File: config.mk
export PLATFORM = asap7
export DESIGN_NAME = regfile_wb_arbiter_flat
export DESIGN_NICKNAME = d
export VERILOG_FILES = /design/src/rtl/regfile_wb_arbiter_pkg.sv /design/src/rtl/regfile_wb_arbiter_if.sv /design/src/rtl/regfile_wb_arbiter_rr_arb2.sv /design/src/rtl/regfile_wb_arbiter.sv /design/src/flat_wrapper.sv
export SDC_FILE = /design/constraint.sdc
export NUM_CORES = 1
export LEC_CHECK = 0
export ABC_AREA = 1
export BUFFER_PORTS_ARGS = -buffer_cell BUFx2_ASAP7_75t_R
export CAP_MARGIN = 20
export CORE_MARGIN = 2.5
export CORE_UTILIZATION = 30
export CORNER = TC
export DETAILED_ROUTE_END_ITERATION = 10
export GPL_TIMING_DRIVEN = 0
export PLACE_DENSITY = 0.55
export SLEW_MARGIN = 0
export SYNTH_ARGS = -nofsm -noshare
export SYNTH_HDL_FRONTEND = slang
export SYNTH_SLANG_ARGS = --single-unit
File: constraint.sdc
# times in ps, capacitances in fF
create_clock -name clk -period 315 [get_ports clk]
set_input_delay 63 -clock clk [delete_from_list [all_inputs] [get_ports clk]]
set_output_delay 63 -clock clk [all_outputs]
set_load 1 [all_outputs]
File: src/rtl/regfile_wb_arbiter_pkg.sv
// Shared constants and the writeback request record for the regfile write-port arbiter.
package regfile_pkg;

    localparam int REGF_ADDR_W = 6;
    localparam int REGF_DATA_W = 32;
    localparam int REGF_CNT_W  = 16;

    localparam int REQ_ALU = 0;
    localparam int REQ_MEM = 1;
    localparam int NUM_REQ = 2;

    typedef struct packed {
        logic                   valid;
        logic [REGF_ADDR_W-1:0] rd;
        logic [REGF_DATA_W-1:0] data;
    } wb_req_t;

    // True when a pending write to idx would be visible to a read of rs.
    function automatic logic raw_hit(input logic vld,
                                     input logic [REGF_ADDR_W-1:0] idx,
                                     input logic [REGF_ADDR_W-1:0] rs);
        return vld && (idx == rs);
    endfunction

endpackage

File: src/rtl/regfile_wb_arbiter_if.sv
// Writeback sources, decode read indices and regfile write port as seen by the arbiter.
interface regfile_wb_arbiter_if
    import regfile_pkg::*;
#(
    parameter int ADDR_W = REGF_ADDR_W,
    parameter int DATA_W = REGF_DATA_W,
    parameter int CNT_W  = REGF_CNT_W
);
    logic              alu_valid;
    logic              alu_ready;
    logic [ADDR_W-1:0] alu_rd;
    logic [DATA_W-1:0] alu_data;
    logic              mem_valid;
    logic              mem_ready;
    logic [ADDR_W-1:0] mem_rd;
    logic [DATA_W-1:0] mem_data;
    logic [ADDR_W-1:0] rs1;
    logic [ADDR_W-1:0] rs2;
    logic              stall;
    logic              wrt;
    logic [ADDR_W-1:0] rd;
    logic [DATA_W-1:0] dataIn;
    logic [CNT_W-1:0]  coll_cnt;

    modport master (
        output alu_valid, alu_rd, alu_data,
        output mem_valid, mem_rd, mem_data,
        output rs1, rs2,
        input  alu_ready, mem_ready, stall, wrt, rd, dataIn, coll_cnt
    );

    modport slave (
        input  alu_valid, alu_rd, alu_data,
        input  mem_valid, mem_rd, mem_data,
        input  rs1, rs2,
        output alu_ready, mem_ready, stall, wrt, rd, dataIn, coll_cnt
    );
endinterface

File: src/rtl/regfile_wb_arbiter_rr_arb2.sv
// Two-way round-robin arbiter; the pointer names the requester that wins a tie.
module rr_arb2
    import regfile_pkg::*;
(
    input  logic       clk,
    input  logic       rst,
    input  logic [1:0] req,
    output logic [1:0] gnt
);
    logic r_ptr;

    always_comb begin
        gnt = 2'b00;
        if (!rst) begin
            if (req == 2'b11)
                gnt = r_ptr ? 2'b10 : 2'b01;
            else
                gnt = req;
        end
    end

    // Pointer always moves away from whoever was just granted.
    always_ff @(posedge clk) begin
        if (rst)
            r_ptr <= 1'b0;
        else if (gnt[REQ_ALU])
            r_ptr <= 1'b1;
        else if (gnt[REQ_MEM])
            r_ptr <= 1'b0;
    end
endmodule

File: src/rtl/regfile_wb_arbiter.sv
// Arbitrates ALU and load writebacks onto the single regfile write port, flags RAW stalls.
module regfile_wb_arbiter
    import regfile_pkg::*;
#(
    parameter int ADDR_W = REGF_ADDR_W,
    parameter int DATA_W = REGF_DATA_W,
    parameter int CNT_W  = REGF_CNT_W
)(
    input  logic                 clk,
    input  logic                 rst,
    regfile_wb_arbiter_if.slave  s_if
);
    wb_req_t                 w_req [NUM_REQ];
    logic [NUM_REQ-1:0]      w_req_vld;
    logic [NUM_REQ-1:0]      w_gnt;
    logic                    w_rs1_hit;
    logic                    w_rs2_hit;
    logic                    w_both;

    logic                    r_wrt;
    logic [ADDR_W-1:0]       r_rd;
    logic [DATA_W-1:0]       r_data;
    logic [CNT_W-1:0]        r_coll_cnt;

    always_comb begin
        w_req[REQ_ALU] = '{valid: s_if.alu_valid, rd: s_if.alu_rd, data: s_if.alu_data};
        w_req[REQ_MEM] = '{valid: s_if.mem_valid, rd: s_if.mem_rd, data: s_if.mem_data};
        for (int i = 0; i < NUM_REQ; i++)
            w_req_vld[i] = w_req[i].valid;
    end

    rr_arb2 u_arb (
        .clk (clk),
        .rst (rst),
        .req (w_req_vld),
        .gnt (w_gnt)
    );

    assign s_if.alu_ready = w_gnt[REQ_ALU];
    assign s_if.mem_ready = w_gnt[REQ_MEM];

    // rd/dataIn hold their last value when idle; only wrt qualifies them.
    always_ff @(posedge clk) begin
        if (rst) begin
            r_wrt  <= 1'b0;
            r_rd   <= '0;
            r_data <= '0;
        end else begin
            r_wrt <= |w_gnt;
            if (w_gnt[REQ_MEM]) begin
                r_rd   <= w_req[REQ_MEM].rd;
                r_data <= w_req[REQ_MEM].data;
            end else if (w_gnt[REQ_ALU]) begin
                r_rd   <= w_req[REQ_ALU].rd;
                r_data <= w_req[REQ_ALU].data;
            end
        end
    end

    // The regfile reads before it writes on an edge, so the registered write also hazards.
    always_comb begin
        w_rs1_hit = raw_hit(r_wrt, r_rd, s_if.rs1)
                  | raw_hit(w_req[REQ_ALU].valid, w_req[REQ_ALU].rd, s_if.rs1)
                  | raw_hit(w_req[REQ_MEM].valid, w_req[REQ_MEM].rd, s_if.rs1);
        w_rs2_hit = raw_hit(r_wrt, r_rd, s_if.rs2)
                  | raw_hit(w_req[REQ_ALU].valid, w_req[REQ_ALU].rd, s_if.rs2)
                  | raw_hit(w_req[REQ_MEM].valid, w_req[REQ_MEM].rd, s_if.rs2);
    end

    assign w_both = &w_req_vld;

    always_ff @(posedge clk) begin
        if (rst)
            r_coll_cnt <= '0;
        else if (w_both && (r_coll_cnt != {CNT_W{1'b1}}))
            r_coll_cnt <= r_coll_cnt + 1'b1;
    end

    assign s_if.stall    = w_rs1_hit | w_rs2_hit;
    assign s_if.wrt      = r_wrt;
    assign s_if.rd       = r_rd;
    assign s_if.dataIn   = r_data;
    assign s_if.coll_cnt = r_coll_cnt;
endmodule

File: src/flat_wrapper.sv
// flat-port wrapper written by rule: the top's interface ports become plain ports
module regfile_wb_arbiter_flat import regfile_pkg::*;
#(
    parameter int ADDR_W = REGF_ADDR_W,
    parameter int DATA_W = REGF_DATA_W,
    parameter int CNT_W  = REGF_CNT_W
)
  (clk, rst, s_if_alu_valid, s_if_alu_rd, s_if_alu_data, s_if_mem_valid, s_if_mem_rd, s_if_mem_data, s_if_rs1, s_if_rs2, s_if_alu_ready, s_if_mem_ready, s_if_stall, s_if_wrt, s_if_rd, s_if_dataIn, s_if_coll_cnt);
  regfile_wb_arbiter_if #(.ADDR_W(ADDR_W), .DATA_W(DATA_W), .CNT_W(CNT_W)) s_if_i ();
  input  logic clk;
  input  logic rst;
  input wire logic [$bits(s_if_i.alu_valid)-1:0] s_if_alu_valid;
  input wire logic [$bits(s_if_i.alu_rd)-1:0] s_if_alu_rd;
  input wire logic [$bits(s_if_i.alu_data)-1:0] s_if_alu_data;
  input wire logic [$bits(s_if_i.mem_valid)-1:0] s_if_mem_valid;
  input wire logic [$bits(s_if_i.mem_rd)-1:0] s_if_mem_rd;
  input wire logic [$bits(s_if_i.mem_data)-1:0] s_if_mem_data;
  input wire logic [$bits(s_if_i.rs1)-1:0] s_if_rs1;
  input wire logic [$bits(s_if_i.rs2)-1:0] s_if_rs2;
  output wire logic [$bits(s_if_i.alu_ready)-1:0] s_if_alu_ready;
  output wire logic [$bits(s_if_i.mem_ready)-1:0] s_if_mem_ready;
  output wire logic [$bits(s_if_i.stall)-1:0] s_if_stall;
  output wire logic [$bits(s_if_i.wrt)-1:0] s_if_wrt;
  output wire logic [$bits(s_if_i.rd)-1:0] s_if_rd;
  output wire logic [$bits(s_if_i.dataIn)-1:0] s_if_dataIn;
  output wire logic [$bits(s_if_i.coll_cnt)-1:0] s_if_coll_cnt;
  assign s_if_i.alu_valid = s_if_alu_valid;
  assign s_if_i.alu_rd = s_if_alu_rd;
  assign s_if_i.alu_data = s_if_alu_data;
  assign s_if_i.mem_valid = s_if_mem_valid;
  assign s_if_i.mem_rd = s_if_mem_rd;
  assign s_if_i.mem_data = s_if_mem_data;
  assign s_if_i.rs1 = s_if_rs1;
  assign s_if_i.rs2 = s_if_rs2;
  assign s_if_alu_ready = s_if_i.alu_ready;
  assign s_if_mem_ready = s_if_i.mem_ready;
  assign s_if_stall = s_if_i.stall;
  assign s_if_wrt = s_if_i.wrt;
  assign s_if_rd = s_if_i.rd;
  assign s_if_dataIn = s_if_i.dataIn;
  assign s_if_coll_cnt = s_if_i.coll_cnt;
  regfile_wb_arbiter #(.ADDR_W(ADDR_W), .DATA_W(DATA_W), .CNT_W(CNT_W)) u_core (.clk(clk), .rst(rst), .s_if(s_if_i));
endmodule
# Yosys cells after proc, flatten, opt, wreduce, memory -nomap -nowiden
# Index checks and enable logic that the tools add are counted.
# word_totals
reg_bits	56
in_bits	92
output_inout_bits	58
# op_classes
add_sub_neg	1
eq_ne	8
mux	9
bitwise	5
reduce_logical	10
# op_table
operator	count
32-bit 2-to-1 mux	2
6-bit equality test	6
16-bit by 1-bit adder with 16-bit output (second input constant)	1
16-bit != test (second input constant)	1
6-bit 2-to-1 mux	2
1-bit logical AND	7
2-bit 2-to-1 mux	3
1-bit bitwise OR	5
2-bit equality test (second input constant)	1
1-bit 2-to-1 mux	2
2-bit AND reduction	1
2-bit nonzero test	1
2-bit OR reduction	1

# Logic depth before layout (Yosys ltp)
# Gate-level depths: netlist (run 1).
# logic_depth
word_depth	5
depth_mapped	8
ltp_nobuf	8

# Hierarchy
# Synthesis (run 1) repeated with hierarchy kept, for this count alone.
# hier_totals
cells_unflattened	405
hier_area_um2	51.205
# by_module_without_submodules
mod	n_inst	cells_per_inst	area_each_um2	seq_area_each_um2
regfile_wb_arbiter	1	396	50.082	16.038
rr_arb2	1	9	1.123	0.292

# Worst setup path before layout (run 1)
# Ideal clock, no wire load.
# synth_timing
kind	reg2reg
from	reg u_core.r_coll_cnt[0] (netlist: u_core.s_if.coll_cnt[0])
to	reg u_core.r_coll_cnt[2] (netlist: u_core.s_if.coll_cnt[2])
setup_ps	20.5
arrival_time_ps	263.1
path_slack_ps	31.3
path_stages_with_launch	9
synth_period_minus_slack_ps	283.7
cell_sequence	DFFHQNx1 -> NOR2x2 -> NAND2x2 -> NOR2x2 -> NAND2x2 -> NOR2x2 -> AOI21x1 -> AOI21x1 -> NOR2x2
# synth_between
elab_chain_len	2
# synth_rtl
item	line_no	source
start: declaration	regfile_wb_arbiter.sv:23	logic [CNT_W-1:0] r_coll_cnt;
start signal: assignment	regfile_wb_arbiter.sv:76	r_coll_cnt <= r_coll_cnt + 1'b1;
branches (longest 2 deep; another with 16-bit by 1-bit adder with 16-bit output)	--	
# Parallel ways; which one is timed is not known.
# A chain may end at the register's enable or synchronous reset.

# Worst setup path in the final report (run 1)
# layout_timing
from	reg u_core.r_rd[4] (netlist: u_core.s_if.rd[4])
to	out s_if_stall
# layout_between
elab_chain_len	5
# layout_rtl
item	line_no	source
start: declaration	regfile_wb_arbiter.sv:21	logic [ADDR_W-1:0] r_rd;
start signal: assignment	regfile_wb_arbiter.sv:51	r_rd <= w_req[REQ_MEM].rd;
start signal: assignment	regfile_wb_arbiter.sv:54	r_rd <= w_req[REQ_ALU].rd;
6-bit equality test	regfile_wb_arbiter_pkg.sv:22	return vld && (idx == rs);
1-bit logical AND	regfile_wb_arbiter_pkg.sv:22	
1-bit bitwise OR, on equally long branches	regfile_wb_arbiter.sv:63, regfile_wb_arbiter.sv:66	
1-bit bitwise OR, on equally long branches	regfile_wb_arbiter.sv:64, regfile_wb_arbiter.sv:67	
1-bit bitwise OR *	regfile_wb_arbiter.sv:79	assign s_if.stall = w_rs1_hit | w_rs2_hit;
end: declaration	flat_wrapper.sv:22	output wire logic [$bits(s_if_i.stall)-1:0] s_if_stall;
# Mark *: on every way between the ends. The rest lies on a longest branch, timed or not.

==> summary.txt, run 1 <==
Layout
  – Fin cells: 725
  – Fillers: 958
  – # diodes: 0
  – Ratio of cells with drive above 1 in the final layout: 40.8%
  – Sequential cell area: 16.3 sq um
  – Finished Cell Area: 69.3 sq um
  – Utilization after layout: 39.0%
  – Final net count: 720
  – Area of the multi-input gates: 32.3 sq um
  – Synth-to-Final Area Change: 26.6%

Route
  – Routed wire length: 1.50 mm
  – Initial detailed-routing violation count: 64
  – Routed wl M3: 610 um
  – First-pass detailed-route iteration total: 3
  – M2 wire length: 509 um
  – Drt via density: 5.77
  – Mean routed wirelength per cell: 2.07 um
  – Final ANT Viol Nets: 0
  – Residual DRC: 0
  – M4 WL: 263 um
  – Total number of vias: 4,185

Synthesis
  – Combinational family with the most area after synthesis: compound AO/OA/AOI/OAI gates
  – Most used DFF post-synth: DFFHQNx1
  – Ys Warns: 1
  – Most frequent cell after synthesis: INVx1
  – Asr flop ratio synth: 0%
  – Synthesized area per cell: 0.117 sq um
  – Compound-gate portion of the synthesized area: 26.4%
  – Yosys top cell by area: DFFHQNx1
  – Post-synth top area share: 29.8%
  – Largest cells by area after synthesis: DFFHQNx1 (30%), AO21x1 (11%), AOI21x1 (9.8%), NOR2x1 (8.3%), XOR2x2 (7.3%)
  – Mapped Area: 54.8 sq um
  – Most instantiated cells after synthesis: INVx1 (90), AO21x1 (66), DFFHQNx1 (56)
  – Post-synthesis simple-gate area fraction: 20.6%
  – Sequential fraction of the synthesis area: 29.8%
  – Post-synthesis xor/xnor area fraction: 12.0%
  – Netlist cell types: 28
  – Number of cells produced by synthesis: 470
  – Synth Net Count: 562
  – Flops & latches, synth: 56
  – Post-synthesis adder-cell area fraction: 0%

Floorplanning
  – Die Y: 18.5 um
  – Initial core utilization: 30.8%
  – Die X: 18.5 um
  – Die area: 343 sq um
  – Cell Rows: 49
  – # IOs: 150
  – Core area: 178 sq um

Power
  – Total power draw: 0.475 mW
  – Leak: 56.0 nW
  – IR drop worst, VDD: 0.00186 V
  – Cell Pwr Density: 6850 nW/um^2

Global route
  – Largest net degree at the start of global routing: 18
  – Vias in the first global route: 4,318
  – Total track usage: 5.29%
  – First-pass GRT wire length: 2.25 mm
  – Global route overflow: 0

STA
  – Post-route setup slack: -8.41 ps
  – TNS Setup: -8.41 ps
  – Final period utilization: 103%
  – Relative slew slack: 67.7%
  – Fmax achieved: 3.09 GHz
  – Min Hold Slack: 32.8 ps
  – # setup viols final: 1
  – Slew Limit Fails: 0
  – RSZ-0062 raised after global routing: true
  – Final-report hold violation count: 0
  – Least-Margin Pin Slew: 103 ps
  – Clock Skews: 4.03 ps
  – Post-route minimum period: 323 ps

Placed design
  – Post-DP Area: 68.5 sq um
  – Place WS: -6.19 ps
  – Buffers on Ports: 149
  – Cells after DPL: 717
  – Gpl congestion: 0.542
  – Detailed Place HPWL: 1.29 mm

Clock network
  – Reg clk slew, reported paths: 30 ps
  – H-tree depth: 2
  – CTS tree: built
  – CTS Sinks: 56
  – Clk Latency, worst-skew pair: 61 ps
  – CTS Hold Bufs: 0
  – Clock Tree Buf Depth: 2
  – CTS buffer count: 5
  – Root Buffer: BUFx4

Worst setup path
  – Worst Reg-to-Reg Cells: 7
  – Startpoint Class: flop
  – Crit end category: output pin
  – CP Data Arrival Time: 260 ps
  – Critical Path RT: 252 ps
  – Setup Crit Path Kind: flop to output pin
  – CP Max Fanout: 3

Min path
  – Worst hold path type: input port to flop
  – Worst Hold Depth: 4

Outcome
  – Outcome: finished, violations left
  – Failing checks: setup timing

Job
  – Max_cap viols: 0
==> sequential cells by signal (all words and copies together), names as in the netlist <==
| signal | cells |
|---|---|
| u_core.s_if.dataIn | 32 |
| u_core.s_if.coll_cnt | 16 |
| u_core.u_arb.r_ptr | 1 |
| u_core.s_if.wrt | 1 |
| u_core.s_if.rd | 6 |
==> worst paths after layout <==
path | startpoint | end | slack [ps]
worst max register to register | u_core.s_if.coll_cnt[0] | u_core.s_if.coll_cnt[2] | 38
worst max-delay path | u_core.s_if.rd[4] | s_if_stall | -8
worst min register to register | u_core.s_if.coll_cnt[11] | u_core.s_if.coll_cnt[11] | 53
worst min-delay path | s_if_mem_data[6] | u_core.s_if.dataIn[6] | 33
==> cell type report <==
class | instances | share of cell area, %
Buffer | 20 | 2.35
Clock buffer | 5 | 0.736
Clock inverter | 1 | 0.105
Inverter | 97 | 6.39
Multi-Input combinational cell | 296 | 46.6
Sequential cell | 56 | 23.5
Tap cell | 98 | 4.12
Timing Repair Buffer | 152 | 16.1
==> what timing repair did <==
action	in CTS	in global routing
endpoints found under the setup margin	2	4
gates resized for setup	1	0
pin swaps	4	1
setup buffers	2	1
==> cells by family after synthesis <==
| group | Yosys count |
|---|---|
| AOI/OAI and AO/OA | 140 |
| xor gates and xnor gates | 41 |
| buffers and inverters | 118 |
| DFF | 56 |
| and+or+nand+nor | 115 |
==> metal layers <==
layer  global-route usage [%]  vias up  share of wire (%)
M5                       2.65        2                7.7
M3                       9.26      239                 41
M7                          0        -                  0
M6                          0        0                  0
M4                       4.92       80                 18
M1                          -     1776                  -
M2                       9.48     2088                 34
==> power breakdown <==
| group | leakage, nW | switching [mW] | internal [mW] |
|---|---|---|---|
| sequential | 12.6 | 0.00786 | 0.223 |
| clock | 0.674 | 0.0654 | 0.0306 |
| combinational | 42.8 | 0.0694 | 0.0783 |
| total | 56.0 | 0.143 | 0.332 |
==> layout by cell type (no fill, tap or decap), types with 7 or more instances in the layout <==
cell      instances
INVx1            90
NAND2x1          20
AND3x1            8
NOR2x1           52
NOR2x2            7
XOR2x2           25
AOI21x1          46
DFFHQNx1         56
XNOR2x2          16
OAI21x1          13
AND2x2           11
AO21x1           66
BUFx2           166
==> worst max-delay path: stages, from the launching register on <==
cell,delay [ps]
DFFHQNx1,69
XNOR2x2,41
OR3x1,29
NOR2x1,12
OAI21x1,12
NAND3x1,15
BUFx3,21
(Power assumes the default switching activity.)
==> run 2, diff against run 1 <==
ABC_AREA = 0   (was 1)
SYNTH_HIERARCHICAL = 1   (was not set)
SYNTH_MINIMUM_KEEP_SIZE = 0   (was not set)
==> run 2 against run 1 <==
The run still ends with setup timing unresolved. Clock-buffer cell count is 2 higher. Worst setup slack worse by 20 ps. Clock power is 31% higher. Register-to-register slack worse by 13 ps. Cell area is 7.5% lower. Global-route usage is 0.47 points higher.
==> summary.txt, run 2 <==
Outcome
  – Outcome: finished, violations left
  – Failing checks: setup timing

STA
  – Post-route setup slack: -28.3 ps
  – Slew Limit Fails: 0
  – Final-report hold violation count: 0
  – Final period utilization: 109%
  – # setup viols final: 1
  – Least-Margin Pin Slew: 63.2 ps
  – Post-route minimum period: 343 ps
  – Relative slew slack: 80.2%
  – Clock Skews: 4.05 ps
  – RSZ-0062 raised after global routing: true
  – Fmax achieved: 2.91 GHz

Layout
  – Finished Cell Area: 64.1 sq um
  – Final net count: 655
  – Synth-to-Final Area Change: 31.1%
  – Commonest non-fill, non-tap cells in the layout: BUFx2 (169), INVx1 (59), DFFHQNx1 (56)
  – Most common cell after layout, fill and taps aside: BUFx2
  – # diodes: 0
  – Ratio of cells with drive above 1 in the final layout: 58.0%
  – Fin cells: 656
  – Max reg flops: 32

Clock network
  – CTS buffer count: 5
  – Root Buffer: BUFx4
  – CTS Hold Bufs: 0
  – Reg clk slew, reported paths: 33 ps
  – Clk Latency, worst-skew pair: 63 ps
  – CTS Sinks: 56
  – CTS tree: built
  – Clock Tree Buf Depth: 2
  – H-tree depth: 2

Route
  – M2 wire length: 539 um
  – Residual DRC: 0
  – M4 WL: 206 um
  – Routed wl M3: 617 um
  – Total number of vias: 4,030
  – Routed wire length: 1.54 mm
  – DR top layer: M5
  – Drt via density: 6.14
  – Initial detailed-routing violation count: 151
  – Final ANT Viol Nets: 0
  – Mean routed wirelength per cell: 2.35 um
  – First-pass detailed-route iteration total: 2

Worst setup path
  – Worst Reg-to-Reg Cells: 6
  – Startpoint Class: flop
  – Setup Crit Path Kind: flop to output pin
  – Crit end category: output pin
  – CP Max Fanout: 3
  – CP Data Arrival Time: 280 ps
  – Critical Path RT: 252 ps

Global route
  – Total track usage: 5.76%
  – Global route overflow: 0
  – Largest net degree at the start of global routing: 18
  – Vias in the first global route: 3,972
  – First-pass GRT wire length: 2.26 mm

Synthesis
  – Number of cells produced by synthesis: 399
  – Most frequent cell after synthesis: INVx1
  – Yosys top cell by area: DFFHQNx1
  – Post-synthesis adder-cell area fraction: 0%
  – Compound-gate portion of the synthesized area: 14.2%
  – Ys Warns: 34
  – Most instantiated cells after synthesis: INVx1 (59), DFFHQNx1 (56), OA211x2 (44)
  – Asr flop ratio synth: 0%
  – Post-synthesis simple-gate area fraction: 30.4%
  – Largest cells by area after synthesis: DFFHQNx1 (33%), OA211x2 (10%), XNOR2x2 (7.9%), OR3x1 (7.7%), NOR2x1 (7.5%)
  – Most used DFF post-synth: DFFHQNx1
  – Mapped Area: 48.9 sq um
  – Post-synth top area share: 33.4%
  – Synthesized area per cell: 0.123 sq um
  – Post-synthesis xor/xnor area fraction: 13.2%
  – Sequential fraction of the synthesis area: 33.4%
  – Synth Net Count: 491
  – Combinational family with the most area after synthesis: simple AND/OR/NAND/NOR gates
  – Flops & latches, synth: 56
  – Netlist cell types: 31

Job
  – Max_cap viols: 0

Power
  – Cell Pwr Density: 7840 nW/um^2
  – Leak: 59.5 nW
  – IR drop worst, VDD: 0.00219 V

Floorplanning
  – # IOs: 150
  – Core area: 158 sq um
  – Cell Rows: 46
  – Die area: 316 sq um
  – Die X: 17.8 um
  – Die Y: 17.8 um
  – Initial core utilization: 31.0%

Placed design
  – Cells after DPL: 640
  – Gpl congestion: 0.533
  – Buffers on Ports: 149
  – Post-DP Area: 62.5 sq um
  – Detailed Place HPWL: 1.25 mm

Min path
  – Worst hold path type: input port to flop
  – Worst Hold Depth: 2
run 2: cell types whose count changed after synthesis, moves of 8 or more:
| cell | delta |
|---|---|
| AND2x2 | +30 |
| AND4x1 | +9 |
| AO21x1 | -64 |
| AOI21x1 | -44 |
| INVx1 | -31 |
| NAND2x1 | -17 |
| NOR2x1 | -10 |
| OA211x2 | +42 |
| OAI21x1 | -8 |
| OR3x1 | +39 |
| XNOR2x2 | +8 |
| XOR2x2 | -13 |
run 2: what timing repair did:
| item | 4_1_cts | 5_1_grt |
|---|---|---|
| gates resized for setup | 1 | 0 |
| endpoints found under the setup margin | 1 | 1 |
| pin swaps | 4 | 1 |
| setup buffers | 8 | 0 |
run 2: cells by family after synthesis:
family,Yosys count
buffers and inverters,82
AND/OR/NAND/NOR,161
AO/OA/AOI/OAI,60
XOR/XNOR,40
flip-flops,56
run 2: layout make-up:
| class | count | area [sq um] |
|---|---|---|
| tap | 92 | 2.68 |
| buffer | 22 | 1.68 |
| clock buffer | 7 | 0.831 |
| timing repair buffer | 157 | 11.6 |
| multi-input combinational | 261 | 28.3 |
| sequential | 56 | 16.3 |
| inverter | 60 | 2.64 |
| clock inverter | 1 | 0.117 |
| fill | 837 | 93.5 |
run 2: worst paths after layout:
kind | start | slack [ps] | endpoint
setup / recovery | u_core/s_if.rd[1] | -28 | s_if_stall
hold / removal | rst | 18 | u_core/u_arb/r_ptr
setup reg to reg | u_core/u_arb/r_ptr | 25 | u_core/s_if.dataIn[0]
hold reg to reg | u_core/s_if.coll_cnt[0] | 68 | u_core/s_if.coll_cnt[0]
run 2: critical path, stage by stage, from the launching register on:
cell and delay (ps):
DFFHQNx1 67, XOR2x2 39, AND4x1 27, AND4x1 31, OR4x1 17, AO21x1 17, BUFx3 18
run 2: where the power goes:
part	internal [mW]	leakage [nW]	switching, mW
clock network	0.0505	1.19	0.0759
logic	0.0862	45.8	0.0559
registers	0.225	12.5	0.00913
total	0.362	59.5	0.141
run 2: stage by stage:
step / power [mW] / utilization, % / hold slack [ps] / setup TNS, ps / setup WS [ps]
2_1_floorplan: 0.334 / - / 57.7 / 0 / 40.3
3_3_place_gp: 0.383 / 39.6 / 68.4 / -118 / -5.67
3_5_place_dp: 0.384 / 39.6 / 68.4 / -126 / -6.46
4_1_cts: 0.508 / 40.7 / 15.8 / -32.8 / -32.8
5_1_grt: 0.520 / 40.7 / 14.3 / -39.8 / -39.8
6_report: 0.503 / 40.7 / 17.9 / -28.3 / -28.3
run 2: layer usage:
metal,GRT usage [%],vias to the layer above
M1,-,1631
M2,10.8,2052
M3,9.71,253
M4,3.87,94
M5,4.36,0
M6,0,0
M7,0,-
==> run 3, diff against run 2 <==
CORE_UTILIZATION = 51   (was 30)
CTS_BUF_LIST = BUFx8_ASAP7_75t_R BUFx16f_ASAP7_75t_R   (was not set)
PLACE_DENSITY = 0.84   (was 0.55)
TNS_END_PERCENT = 1   (was not set)
==> run 3 against run 2 <==
The run still ends with setup timing unresolved. Flip-flop and latch count is the same. Register-to-register slack barely moved. Critical path depth unchanged. Global-route usage is 1.9 points higher. Critical endpoint unchanged. Worst setup slack improved by 14 ps.
==> summary.txt, run 3 (same netlist as run 2, synthesis figures left out) <==
Outcome
  – Outcome: finished, violations left
  – Failing checks: setup timing

Clock network
  – CTS Hold Bufs: 0
  – Clock Tree Buf Depth: 2
  – CTS buffer count: 5
  – CTS Sinks: 56
  – Clk Latency, worst-skew pair: 50 ps
  – CTS tree: built
  – Reg clk slew, reported paths: 22 ps
  – Root Buffer: BUFx8
  – H-tree depth: 2

STA
  – Min Hold Slack: 31.3 ps
  – Post-route setup slack: -14.8 ps
  – # setup viols final: 1
  – Relative slew slack: 81.1%
  – Final period utilization: 105%
  – RSZ-0062 raised after global routing: true
  – Slew Limit Fails: 0
  – Fmax achieved: 3.03 GHz
  – Final-report hold violation count: 0
  – Clock Skews: 3.81 ps
  – Least-Margin Pin Slew: 60.6 ps
  – Post-route minimum period: 330 ps

Placed design
  – Cells after DPL: 618
  – Gpl congestion: 0.538
  – Detailed Place HPWL: 1.18 mm
  – Post-DP Area: 61.8 sq um
  – Buffers on Ports: 149

Layout
  – Synth-to-Final Area Change: 30.3%
  – Commonest non-fill, non-tap cells in the layout: BUFx2 (169), INVx1 (59), DFFHQNx1 (56)
  – Most common cell after layout, fill and taps aside: BUFx2
  – Max reg flops: 32
  – Ratio of cells with drive above 1 in the final layout: 58.0%
  – Utilization after layout: 69.4%
  – Final net count: 655
  – Finished Cell Area: 63.8 sq um
  – Fin cells: 634
  – # diodes: 0

Route
  – Routed wire length: 1.44 mm
  – Total number of vias: 4,123
  – Drt via density: 6.50
  – Initial detailed-routing violation count: 120
  – Final ANT Viol Nets: 0
  – Residual DRC: 0
  – Mean routed wirelength per cell: 2.26 um
  – First-pass detailed-route iteration total: 4

Worst setup path
  – Crit end category: output pin
  – Worst R2R Start: u_core/u_arb/r_ptr
  – Cell family with most CP delay: simple AND/OR/NAND/NOR gates
  – Reg2reg end: u_core/s_if.dataIn[0]
  – Buf/Inv on CP: 1
  – Critical-path cell list: XOR2x2 > AND4x1 > AND4x1 > OR4x1 > AO21x1 > BUFx3
  – Startpoint Class: flop
  – Setup Crit Path Kind: flop to output pin
  – Critical Path RT: 252 ps
  – Critical path's slowest cell: DFFHQNx1
  – CP Data Arrival Time: 267 ps
  – Top cell by count, worst path: AND4x1
  – R2R setup slack: 26 ps
  – Cell depth of the worst setup path: 6
  – CP Max Fanout: 3
  – CP endpoint: s_if_stall
  – Worst Reg-to-Reg Cells: 6
  – Crit path from: u_core/s_if.rd[1]
  – Max incr delay on CP: 64 ps

Floorplanning
  – Cell Rows: 35
  – Die Y: 14.8 um
  – Die area: 219 sq um
  – Core area: 91.9 sq um
  – Die X: 14.8 um
  – Initial core utilization: 53.3%
  – # IOs: 150

Power
  – Net Switching: 0.138 mW
  – Cell Pwr Density: 8130 nW/um^2
  – IR drop worst, VDD: 0.00331 V
  – Internal: 0.381 mW
  – Sw frac: 26.5%
  – Leak: 59.9 nW
  – Clock Power Share: 27.1%
  – Combinational share of power: 27.5%
  – Sequential share of power: 45.4%

Global route
  – First-pass GRT wire length: 2.10 mm
  – Vias in the first global route: 3,878
  – Largest net degree at the start of global routing: 18
  – Total track usage: 7.63%
  – Global route overflow: 0

Job
  – Max_cap viols: 0

Min path
  – Worst hold path type: input port to flop
run 3: repair_timing:
action                                  in CTS  in global routing
pin swaps                                    3                  0
setup buffers                                6                  2
resized for setup                            1                  0
endpoints found under the setup margin       1                  1
run 3: layout make-up:
type                       instances  area (sq um)
inverter                          60          2.64
fill                             509          28.1
clock buffer                       6          1.05
tap                               70          2.04
buffer                            22          1.68
sequential                        56          16.3
clock inverter                     2         0.175
multi-input combinational        261          28.3
timing repair buffer             157          11.6
run 3: worst register-to-register path, stage delays in order, from the launching register on:
cell and delay [ps]:
DFFHQNx1 67, OA211x2 44, BUFx2 37, BUFx2 47, NOR2x1 21, OR3x1 31
OA211x2 38
run 3: power groups by stage:
stage          combinational [mW]  sequential (mW)  clock, mW
6_report                    0.142            0.235      0.141
5_1_grt                     0.149            0.236      0.146
4_1_cts                     0.142            0.236      0.142
3_5_place_dp                0.137            0.245          0
3_3_place_gp                0.136            0.245          0
2_1_floorplan              0.0897            0.244          0
run 3: worst min path at each step:
stage                                  from                       to  slack (ps)  cells after the start
floorplan                               rst       u_core/u_arb/r_ptr          58                      1
CTS                                     rst       u_core/u_arb/r_ptr          32                      2
finish                                  rst       u_core/u_arb/r_ptr          31                      2
global route                            rst       u_core/u_arb/r_ptr          33                      2
detailed placement  u_core/s_if.coll_cnt[0]  u_core/s_if.coll_cnt[0]          68                      2
global placement    u_core/s_if.coll_cnt[0]  u_core/s_if.coll_cnt[0]          68                      2
run 3: through the flow:
stage	worst slack [ps]	power, mW	TNS (ps)
floorplan	40.3	0.334	0
global placement	1.48	0.381	0
detailed placement	-1.59	0.382	-3.62
CTS	-20.4	0.520	-20.4
global route	-21.8	0.531	-21.8
finish	-14.8	0.518	-14.8
run 3: layer usage:
| layer | GRT usage, % | wire, um | part of all wire (%) | up-vias |
|---|---|---|---|---|
| M1 | - | - | - | 1631 |
| M2 | 15.8 | 502 | 35 | 2110 |
| M3 | 13.7 | 585 | 41 | 305 |
| M4 | 4.15 | 210 | 15 | 77 |
| M5 | 3.97 | 138 | 9.6 | 0 |
| M6 | 0 | 0 | 0 | 0 |
| M7 | 0 | 0 | 0 | - |
